[src/rtl/fifo_rd_ctrl.sv]
// fifo_rd_ctrl: turns FIFO RAM reads into an AXI-Stream master stream through a 2-entry head/skid buffer.
// Ports: clk, rstn (sync, active-low), i_rempty (FIFO empty flag), o_ren (read request),
//   i_ram_ren (qualified RAM read), i_rdata (RAM data, one cycle after i_ram_ren),
//   m_tvalid / m_tready / m_tdata (AXI-Stream master).
// Macro FIFO_RD_CTRL_STATS_EN adds o_beat_cnt, a wrapping 32-bit count of accepted beats.
module fifo_rd_ctrl #(
  parameter int DW = 8
) (
  input  logic          clk,
  input  logic          rstn,
  input  logic          i_rempty,
  output logic          o_ren,
  input  logic          i_ram_ren,
  input  logic [DW-1:0] i_rdata,
  output logic          m_tvalid,
  input  logic          m_tready,
`ifdef FIFO_RD_CTRL_STATS_EN
  output logic [DW-1:0] m_tdata,
  output logic [31:0]   o_beat_cnt
`else
  output logic [DW-1:0] m_tdata
`endif
);
  typedef enum logic [1:0] {EMPTY, ONE, TWO} state_t;
  state_t state, state_nx;
  logic inflight, pop, push, head_ld;
  logic [1:0] occ;
  logic [DW-1:0] head, skid;
  // the empty flag is already folded into i_ram_ren upstream, so requests need not look at it
  logic unused;
  assign unused = i_rempty;
  assign pop = m_tvalid & m_tready;
  assign push = inflight;
  always_ff @(posedge clk) begin
    if (!rstn) begin
      state <= EMPTY;
      inflight <= 1'b0;
    end else begin
      state <= state_nx;
      inflight <= i_ram_ren;
    end
  end
  // TWO never sees a push: o_ren stays low whenever the buffer plus the in-flight word is already full
  always_comb begin
    state_nx = state == EMPTY ? (push ? ONE : EMPTY)
             : state == ONE   ? (push && !pop ? TWO : !push && pop ? EMPTY : ONE)
             :                  (pop ? ONE : TWO);
  end
  always_comb begin
    m_tvalid = state != EMPTY;
    occ = state == TWO ? 2'd2 : state == ONE ? 2'd1 : 2'd0;
  end
  // combinational m_tready -> o_ren path: a pop this cycle frees the slot the new request will use
  assign o_ren = rstn && (3'(occ) + 3'(inflight) - 3'(pop)) < 3'd2;
  // skid only matters in TWO, which is entered by a push into ONE without a pop
  assign head_ld = state == TWO ? pop : push && (pop || state == EMPTY);
  always_ff @(posedge clk) begin
    if (head_ld) head <= state == TWO ? skid : i_rdata;
    if (push) skid <= i_rdata;
  end
  assign m_tdata = head;
`ifdef FIFO_RD_CTRL_STATS_EN
  always_ff @(posedge clk) o_beat_cnt <= !rstn ? '0 : o_beat_cnt + 32'(pop);
`endif
endmodule

[config.mk]
export PLATFORM = asap7
export DESIGN_NAME = fifo_rd_ctrl
export DESIGN_NICKNAME = d
export VERILOG_FILES = /design/src/rtl/fifo_rd_ctrl.sv
export SDC_FILE = /design/constraint.sdc
export NUM_CORES = 1
export LEC_CHECK = 0
export BUFFER_PORTS_ARGS = -buffer_cell BUFx2_ASAP7_75t_R
export CORE_MARGIN = 1
export CORE_UTILIZATION = 35
export CORNER = BC
export DETAILED_ROUTE_END_ITERATION = 8
export PLACE_DENSITY = 0.6
export SETUP_SLACK_MARGIN = 10.0
export SLEW_MARGIN = 10
export SYNTH_ARGS = -nofsm -noshare
export SYNTH_HDL_FRONTEND = slang
export SYNTH_SLANG_ARGS = --single-unit
export TNS_END_PERCENT = 50
[constraint.sdc]
# times in ps, capacitances in fF
create_clock -name clk -period 160 [get_ports clk]
set_clock_uncertainty 20 [all_clocks]
set_input_delay 8 -clock clk [delete_from_list [all_inputs] [get_ports clk]]
set_output_delay 8 -clock clk [all_outputs]
set_load 1 [all_outputs]
==> flow_summary.json, run 1 <==
{
  "status": "complete, but fails checks",
  "violations": "negative setup slack",
  "hp-class": "primary input to register",
  "grt_overflow": 0,
  "layout.area.seq_um2": 5.57,
  "max_freq_ghz": 5.20,
  "critPathMaxFanout": 2,
  "setup_viol": 11,
  "wl_per_cell_um": 1.21,
  "gp_congestion": 0.463,
  "dp_slack_ps": -10.0,
  "grt_max_degree": 19,
  "crit_chain": "BUFx6f, BUFx6f, XNOR2x2, OA211x2, BUFx3",
  "nFillCells": 211,
  "syn_area_um2": 14.5,
  "die_y_um": 8.44,
  "rows": 23,
  "required_ps": 132,
  "worstSetupStartpointType": "register",
  "n_antenna_cell": 0,
  "clk_latency_ps": 34,
  "antenna_left": 0,
  "seq_area_frac_synth_pct": 38.1,
  "hold_viol_final": 0,
  "cts_sinks": 19,
  "yosysWarnings": 1,
  "cts.path.max_buffers": 2,
  "hold_slack_ps": 2.10,
  "die-area_um2": 71.3,
  "cpPeakStageDelay_ps": 47,
  "finalCriticalPeriod_ps": 192,
  "crit_top_cell": "BUFx6f",
  "pin_count": 23,
  "via_per_inst": 5.30,
  "p_leak_nw": 14.0,
  "routed_wirelength_um": 290,
  "start_util_pct": 36.7,
  "syn_to_final_growth_pct": 46.3,
  "port-buffer-count": 21,
  "rsz0062_at_grt": "yes",
  "grt_pass1_wl_um": 493,
  "fin_ws_ps": -32.2,
  "min_period_over_period_pct": 120,
  "h-tree-depth": 1,
  "drv_cap": 0,
  "netlist_top_cells_area": "DFFHQNx1 (38%), OR3x1 (15%), AO21x1 (10%)",
  "relSlewSlack_pct": 85.9,
  "yosysTopAreaCell": "DFFHQNx1",
  "power.total_uw": 473,
  "synth.top_cell.area_share_pct": 38.1,
  "synth_area_per_cell_um2": 0.116,
  "vias": 1267,
  "dpl.hpwl_um": 200,
  "cts-root-buf": "BUFx2",
  "finalMaxSlewViolations": 0,
  "synth_nets": 138,
  "drt_iter0_markers": 24,
  "drt_pass1_iterations": 2,
  "die_w_um": 8.44,
  "endpoint_kind": "output port",
  "arrival_ps": 164,
  "drc_errors": 0,
  "drive_above_1_share_pct": 53.9,
  "cts_tree": "built",
  "coreArea_um2": 39.6,
  "grt_pass1_vias": 1216,
  "nNetsFinal": 207,
  "vdd_drop_max_mv": 5.91,
  "synth_cells": 125,
  "tightest_slew_ps": 45.2,
  "powerDensity_mw_per_mm2": 22300,
  "cts_buffers": 3,
  "slowest_stage": "DFFHQNx2",
  "ys_types": 19,
  "worst-setup-path-type": "register to output port",
  "path_clk_slew_ps": 25,
  "tns_ps": -269,
  "path_buf_inv": 3,
  "multiInputGateArea_um2": 7.71,
  "crit_family": "flip-flops",
  "ys_ff_latch": 19,
  "grt_usage_pct": 5.42
}
synthesized netlist by cell type, drive strengths merged:
cell    count
OR4         1
BUF         6
OR3        25
OA211       2
AO21       17
NAND2       2
OR2         1
AOI211      1
AND2       12
DFFHQN     19
XNOR2       1
OA21        9
INV        20
AND3        8
NOR2        1
final timing paths:
| path | from | end | slack (ps) | depth (start not counted) |
|---|---|---|---|---|
| min reg2reg | skid[5] | skid[5] | 36 | 3 |
| min | i_rdata[2] | skid[2] | 2 | 5 |
| max | state[0] | o_ren | -32 | 5 |
| max reg2reg | state[0] | state[0] | -27 | 7 |
timing repair:
| action | CTS | global route |
|---|---|---|
| gates cloned | 1 | 0 |
| endpoints found under the setup margin | 11 | 13 |
| endpoints found under the hold margin | 19 | 0 |
| gates resized for setup | 10 | 2 |
| pin swaps | 13 | 11 |
| hold buffers | 34 | 0 |
| setup buffers | 6 | 0 |
power by group:
part | leakage, nW | switching (mW) | internal [mW]
registers | 2.96 | 0.00769 | 0.215
logic | 10.9 | 0.0655 | 0.0958
clock network | 0.174 | 0.0562 | 0.0335
cell type report:
class	instances	area share, %
multi-input combinational	81	36.3
sequential	19	26.2
timing repair buffer	69	25.7
tap	46	6.31
inverter	20	4.18
clock buffer	4	1.37
per-stage QoR:
| stage | utilization, % | area [µm²] | cells |
|---|---|---|---|
| after floorplan | - | 14.6 | 125 |
| after global placement | 44.1 | 17.4 | 194 |
| after detailed placement | 44.1 | 17.4 | 194 |
| after CTS | 53.5 | 21.2 | 239 |
| after global routing | 53.8 | 21.3 | 239 |
| final | 53.8 | 21.3 | 239 |
logic make-up (layout without fill, tap and decap cells):
group / after synthesis / after routing / share of synthesized area (%)
simple gates: 50 / 51 / 30.6
compound gates: 29 / 29 / 19.4
buf+inv: 26 / 93 / 10.8
flops: 19 / 19 / 38.1
xor+xnor: 1 / 1 / 1.10
tightest hold or removal path, cell delays in order:
cell and delay (ps):
BUFx2 10, BUFx2 12, BUFx2 13, BUFx2 13
AO21x1 13
layout by cell type (no fill, tap or decap):
cell | netlist | routed
XNOR2x2 | 1 | 1
BUFx4f | 0 | 1
AOI211x1 | 1 | 1
OR3x1 | 25 | 25
INVx1 | 19 | 19
OR4x1 | 1 | 1
OR2x6 | 0 | 1
AND2x2 | 12 | 12
NAND2x2 | 1 | 3
DFFHQNx1 | 19 | 17
OA211x2 | 2 | 2
AND3x1 | 8 | 8
DFFHQNx2 | 0 | 2
BUFx2 | 2 | 57
NOR2x1 | 1 | 1
BUFx3 | 0 | 12
OA21x2 | 9 | 9
AO21x1 | 17 | 17
BUFx6f | 3 | 3
INVx2 | 1 | 1
state kept, by name, summed over array words and instances, names as in the netlist:
name	count
state	2
inflight	1
m_tdata	8
skid	8
layer usage:
metal	vias up	wire, µm	global-route usage [%]
M1	552	-	-
M2	635	119	11.7
M3	68	138	11.4
M4	12	23	1.14
M5	0	9	2.08
M6	0	0	0
M7	-	0	0
Note: power is estimated with default switching activity, not from simulation.
==> inputs of run 2 (changes only) <==
ABC_AREA = 1   (was unset)
CORE_UTILIZATION = 55   (was 35)
PLACE_DENSITY = 0.83   (was 0.6)
clock period = 240 ps   (was 160 ps; I/O delays follow)
==> flow_summary.json, run 2 <==
{
  "powerDensity_mw_per_mm2": 15400,
  "cts-root-buf": "BUFx2",
  "drv_cap": 0,
  "h-tree-depth": 1,
  "synth_cells": 115,
  "hold_slack_ps": 3.84,
  "nNetsFinal": 182,
  "coreArea_um2": 24.4,
  "path_clk_slew_ps": 24,
  "gp_congestion": 0.478,
  "mostFrequentLayoutCell": "BUFx2",
  "ys_ff_latch": 19,
  "setup_viol": 0,
  "vdd_drop_max_mv": 6.62,
  "r2r-end": "m_tdata[5]",
  "pin_count": 23,
  "worstHoldStart": "i_ram_ren",
  "grt_overflow": 0,
  "cts_buffers": 3,
  "n_antenna_cell": 0,
  "rows": 18,
  "drt_pass1_iterations": 2,
  "crit_top_cell": "AOI21x1",
  "hp-class": "primary input to register",
  "grt_pass1_wl_um": 397,
  "grt_usage_pct": 6.04,
  "hold_viol_final": 0,
  "syn_area_um2": 14.2,
  "dpl.hpwl_um": 153,
  "layout_common_cells": "BUFx2 (56), NAND2x1 (26), INVx1 (19), DFFHQNx1 (19), OAI21x1 (18)",
  "drive_above_1_share_pct": 38.1,
  "p_leak_nw": 10.4,
  "finalCriticalPeriod_ps": 198,
  "min_to": "inflight",
  "tightest_slew_ps": 75.7,
  "drc_errors": 0,
  "finalMaxSlewViolations": 0,
  "synth_most_common_cell": "NAND2x1",
  "relSlewSlack_pct": 76.3,
  "endpoint_kind": "output port",
  "via_per_inst": 5.05,
  "synth_common_cells": "NAND2x1 (26), DFFHQNx1 (19), INVx1 (19)",
  "ys_types": 19,
  "r2r-start": "inflight",
  "yosysTopAreaCell": "DFFHQNx1",
  "drt_iter0_markers": 8,
  "routed_wirelength_um": 230,
  "arrival_ps": 166,
  "cts_tree": "built",
  "cts.path.max_buffers": 2,
  "cts_sinks": 19,
  "grt_pass1_vias": 1067,
  "crit_family": "flip-flops",
  "cpPeakStageDelay_ps": 64,
  "clk_latency_ps": 33,
  "nFillCells": 129,
  "wl_per_cell_um": 1.13,
  "synth.top_cell.area_share_pct": 39.1,
  "synth_area_per_cell_um2": 0.123,
  "grt_util_m3_pct": 12.7,
  "status": "finished, final reports clean",
  "vias": 1030,
  "tns_ps": 0,
  "slowest_stage": "DFFHQNx1",
  "port-buffer-count": 21,
  "syn_to_final_growth_pct": 32.8,
  "critPathMaxFanout": 7,
  "rr_worst_depth": 4,
  "synth_nets": 128,
  "use_m4_pct": 2.34,
  "grtUsagem2_pct": 12.3,
  "die_w_um": 7.08,
  "seq_area_frac_synth_pct": 39.1,
  "worstSetupStartpointType": "register",
  "start_util_pct": 58.1,
  "die-area_um2": 50.1,
  "yosysWarnings": 1,
  "required_ps": 208,
  "busiest_layer": "M3",
  "max_freq_ghz": 5.06,
  "rsz0062_at_grt": "no",
  "min_period_over_period_pct": 82.4,
  "synth_ff_type": "DFFHQNx1",
  "worst-setup-path-type": "register to output port",
  "crit_chain": "AOI21x1, XOR2x2, AOI21x1, BUFx2",
  "rrSetupSlack_ps": 51,
  "min_path_cells": 5,
  "async_flop_share_pct": 0,
  "grt_max_degree": 19,
  "antenna_left": 0,
  "path_buf_inv": 1,
  "die_y_um": 7.08,
  "netlist_top_cells_area": "DFFHQNx1 (39%), NAND2x1 (16%), OAI21x1 (15%)"
}
## run 2: cell count changes in the layout (fill, tap and decap cells not counted), moves of 3 or more
cell,delta
AND2x2,-11
AND3x1,-7
AO21x1,-9
AOI21x1,+5
BUFx3,-11
BUFx6f,-3
NAND2x1,+26
NOR2x1,+7
OA21x2,-8
OAI21x1,+18
OR3x1,-25
## run 2: per-stage QoR
| step | std cells | utilization [%] | setup WS [ps] | area (µm²) | total power [mW] |
|---|---|---|---|---|---|
| 6_report | 204 | 77.2 | 42.4 | 18.8 | 0.290 |
| 5_1_grt | 204 | 77.2 | 36.8 | 18.8 | 0.299 |
| 4_1_cts | 204 | 77.2 | 42.3 | 18.8 | 0.291 |
| 3_5_place_dp | 169 | 66.7 | 56.1 | 16.3 | 0.221 |
| 3_3_place_gp | 169 | 66.7 | 57.3 | 16.3 | 0.220 |
| 2_1_floorplan | 115 | - | 80.2 | 14.2 | 0.204 |
## run 2: repair_timing
item                                    4_1_cts  5_1_grt
endpoints found under the hold margin        19        0
endpoints found under the setup margin        0        0
setup buffers                                 0        0
resized for setup                             0        0
hold buffers                                 31        0
## run 2: worst min-delay path: cells and delay by family
kind,cells,cell delay (ps)
buffers and inverters,4,46
AND/OR/NAND/NOR,1,12
## run 2: final cells by class
cell class	instances	area (µm²)	share of cell area, %
clock buffer	4	0.292	1.55
sequential	19	5.54	29.4
inverter	21	0.991	5.26
tap	36	1.05	5.57
timing repair buffer	53	3.88	20.6
multi-input combinational	71	7.09	37.6
## run 2: cells by family (layout without fill, tap and decap cells)
group                  Yosys count  in the layout  share of synthesized area (%)
AND/OR/NAND/NOR                 38             38                           24.3
XOR/XNOR                         1              1                           1.13
buffers and inverters           25             78                           11.0
AO/OA/AOI/OAI                   32             32                           24.6
flip-flops                      19             19                           39.1
## run 2: per-layer routing
layer / routed length [µm] / up-vias / part of all wire, %
M4: 13 / 15 / 5.7
M1: - / 458 / -
M2: 93 / 518 / 40
M3: 113 / 39 / 49
M7: 0 / - / 0
M5: 10 / 0 / 4.3
M6: 0 / 0 / 0
## run 2: worst max-delay path by stage
stage / start / to / slack (ps) / cells past startpoint
global placement: inflight / m_tdata[4] / 57 / 4
detailed placement: inflight / m_tdata[6] / 56 / 4
global route: state[1] / o_ren / 37 / 4
finish: state[1] / o_ren / 42 / 4
floorplan: inflight / m_tdata[0] / 80 / 4
CTS: state[1] / o_ren / 42 / 4
## run 2: power breakdown
part | switching, mW | total [mW] | internal, mW
clock network | 0.0371 | 0.0594 | 0.0223
logic | 0.0392 | 0.0807 | 0.0415
registers | 0.0100 | 0.150 | 0.140
total | 0.0863 | 0.290 | 0.204
==> inputs of run 3 (changes only) <==
CORE_UTILIZATION = 54   (was 55)
PLACE_DENSITY = 0.82   (was 0.83)
clock period = 186 ps   (was 240 ps; I/O delays follow)
==> flow_summary.json, run 3 (synthesized netlist as in run 2, its figures left out) <==
{
  "rsz0062_at_grt": "yes",
  "n_antenna_cell": 0,
  "grt_pass1_wl_um": 441,
  "h-tree-depth": 1,
  "rrSetupSlack_ps": 20,
  "grt_usage_pct": 6.77,
  "via_per_inst": 5.05,
  "min_period_over_period_pct": 98.9,
  "nNetsFinal": 189,
  "hp-class": "primary input to register",
  "drc_errors": 0,
  "nFillCells": 119,
  "syn_to_final_growth_pct": 39.3,
  "endpoint_kind": "output port",
  "max_freq_ghz": 5.44,
  "slowest_stage": "DFFHQNx2",
  "pin_count": 23,
  "m3_length_um": 128,
  "vdd_drop_max_mv": 10.4,
  "finalMaxSlewViolations": 0,
  "antenna_left": 0,
  "crit_top_cell": "AOI21x1",
  "start_util_pct": 57.5,
  "tightest_slew_ps": 63.9,
  "wl_m4_um": 19,
  "cts.path.max_buffers": 2,
  "required_ps": 157,
  "status": "finished, final reports clean",
  "coreArea_um2": 24.7,
  "gp_congestion": 0.460,
  "arrival_ps": 155,
  "path_clk_slew_ps": 25,
  "hold_viol_final": 0,
  "drt_pass1_iterations": 2,
  "wl_per_cell_um": 1.18,
  "cts_tree": "built",
  "finalCriticalPeriod_ps": 184,
  "crit_chain": "BUFx6f, AOI21x1, XOR2x2, AOI21x1, BUFx3",
  "routed_wirelength_um": 250,
  "powerDensity_mw_per_mm2": 20800,
  "grt_overflow": 0,
  "port-buffer-count": 21,
  "die_w_um": 7.13,
  "vias": 1065,
  "drt_iter0_markers": 26,
  "critPathMaxFanout": 2,
  "die-area_um2": 50.8,
  "layout_common_cells": "BUFx2 (55), NAND2x1 (26), INVx1 (19)",
  "worstSetupStartpointType": "register",
  "rows": 18,
  "cts_buffers": 3,
  "cpPeakStageDelay_ps": 48,
  "wl_m2_um": 95,
  "p_leak_nw": 11.7,
  "die_y_um": 7.13,
  "drv_cap": 0,
  "relSlewSlack_pct": 80.0,
  "hold_slack_ps": 1.93,
  "cts_sinks": 19,
  "dpl.hpwl_um": 164,
  "clk_latency_ps": 34,
  "drive_above_1_share_pct": 41.7,
  "mostFrequentLayoutCell": "BUFx2",
  "cts-root-buf": "BUFx2",
  "final_core_util_pct": 80.1,
  "worst-setup-path-type": "register to output port",
  "grt_max_degree": 17,
  "setup_viol": 0,
  "grt_pass1_vias": 1105
}
==> run 3: cell types whose count changed in the layout (fill, tap and decap cells not counted) <==
cell	before	now
BUFx12	0	1
BUFx3	1	6
DFFHQNx2	0	2
DFFHQNx1	19	17
BUFx2	56	55
BUFx6f	0	2
==> run 3: path summary, 6_finish.rpt <==
kind	depth (start not counted)	start	to
worst max-delay path	5	state[1]	o_ren
worst min-delay path	5	i_rdata[2]	skid[2]
worst max register to register	5	state[1]	state[1]
worst min register to register	3	m_tdata[1]	m_tdata[1]
==> run 3: timing repair <==
item | 4_1_cts | 5_1_grt
pin swaps | 0 | 1
setup endpoints to repair | 1 | 9
hold buffers | 32 | 0
setup buffers | 2 | 1
resized for setup | 3 | 2
endpoints found under the hold margin | 19 | 0
==> run 3: metrics by stage <==
step | instance area, µm² | instances | setup WS (ps) | total power, mW | setup TNS [ps]
2_1_floorplan | 14.2 | 115 | 26.2 | 0.263 | 0
3_3_place_gp | 16.5 | 172 | 19.9 | 0.285 | 0
3_5_place_dp | 16.5 | 172 | 18.7 | 0.286 | 0
4_1_cts | 19.6 | 210 | 3.10 | 0.409 | 0
5_1_grt | 19.8 | 211 | -1.20 | 0.423 | -1.20
6_report | 19.8 | 211 | 2.06 | 0.412 | 0
==> run 3: area by class of cell <==
type / count / area (µm²) / area share [%]
multi-input cells: 71 / 7.09 / 35.9
inverters: 21 / 0.991 / 5.02
well taps: 36 / 1.05 / 5.31
flip-flops and latches: 19 / 5.57 / 28.2
repair buffers: 60 / 4.61 / 23.3
clock buffers: 4 / 0.452 / 2.29
==> run 3: metal layers <==
metal,vias to the layer above,part of all wire [%],global-route usage (%)
M7,-,0,0
M6,0,0,0
M5,0,2.4,1.79
M4,11,7.6,2.42
M3,44,51,14.6
M2,538,38,13.8
M1,472,-,-
==> run 3: power by group <==
group	switching, mW	internal [mW]	total [mW]
logic	0.0527	0.0566	0.109
registers	0.0123	0.181	0.193
clock network	0.0510	0.0583	0.109
==> run 3: worst max-delay path: cells and delay by family, from the launching register on <==
| kind | cells | cell delay [ps] |
|---|---|---|
| xor+xnor | 1 | 26 |
| buf+inv | 2 | 30 |
| compound gates | 2 | 16 |
| flops | 1 | 48 |
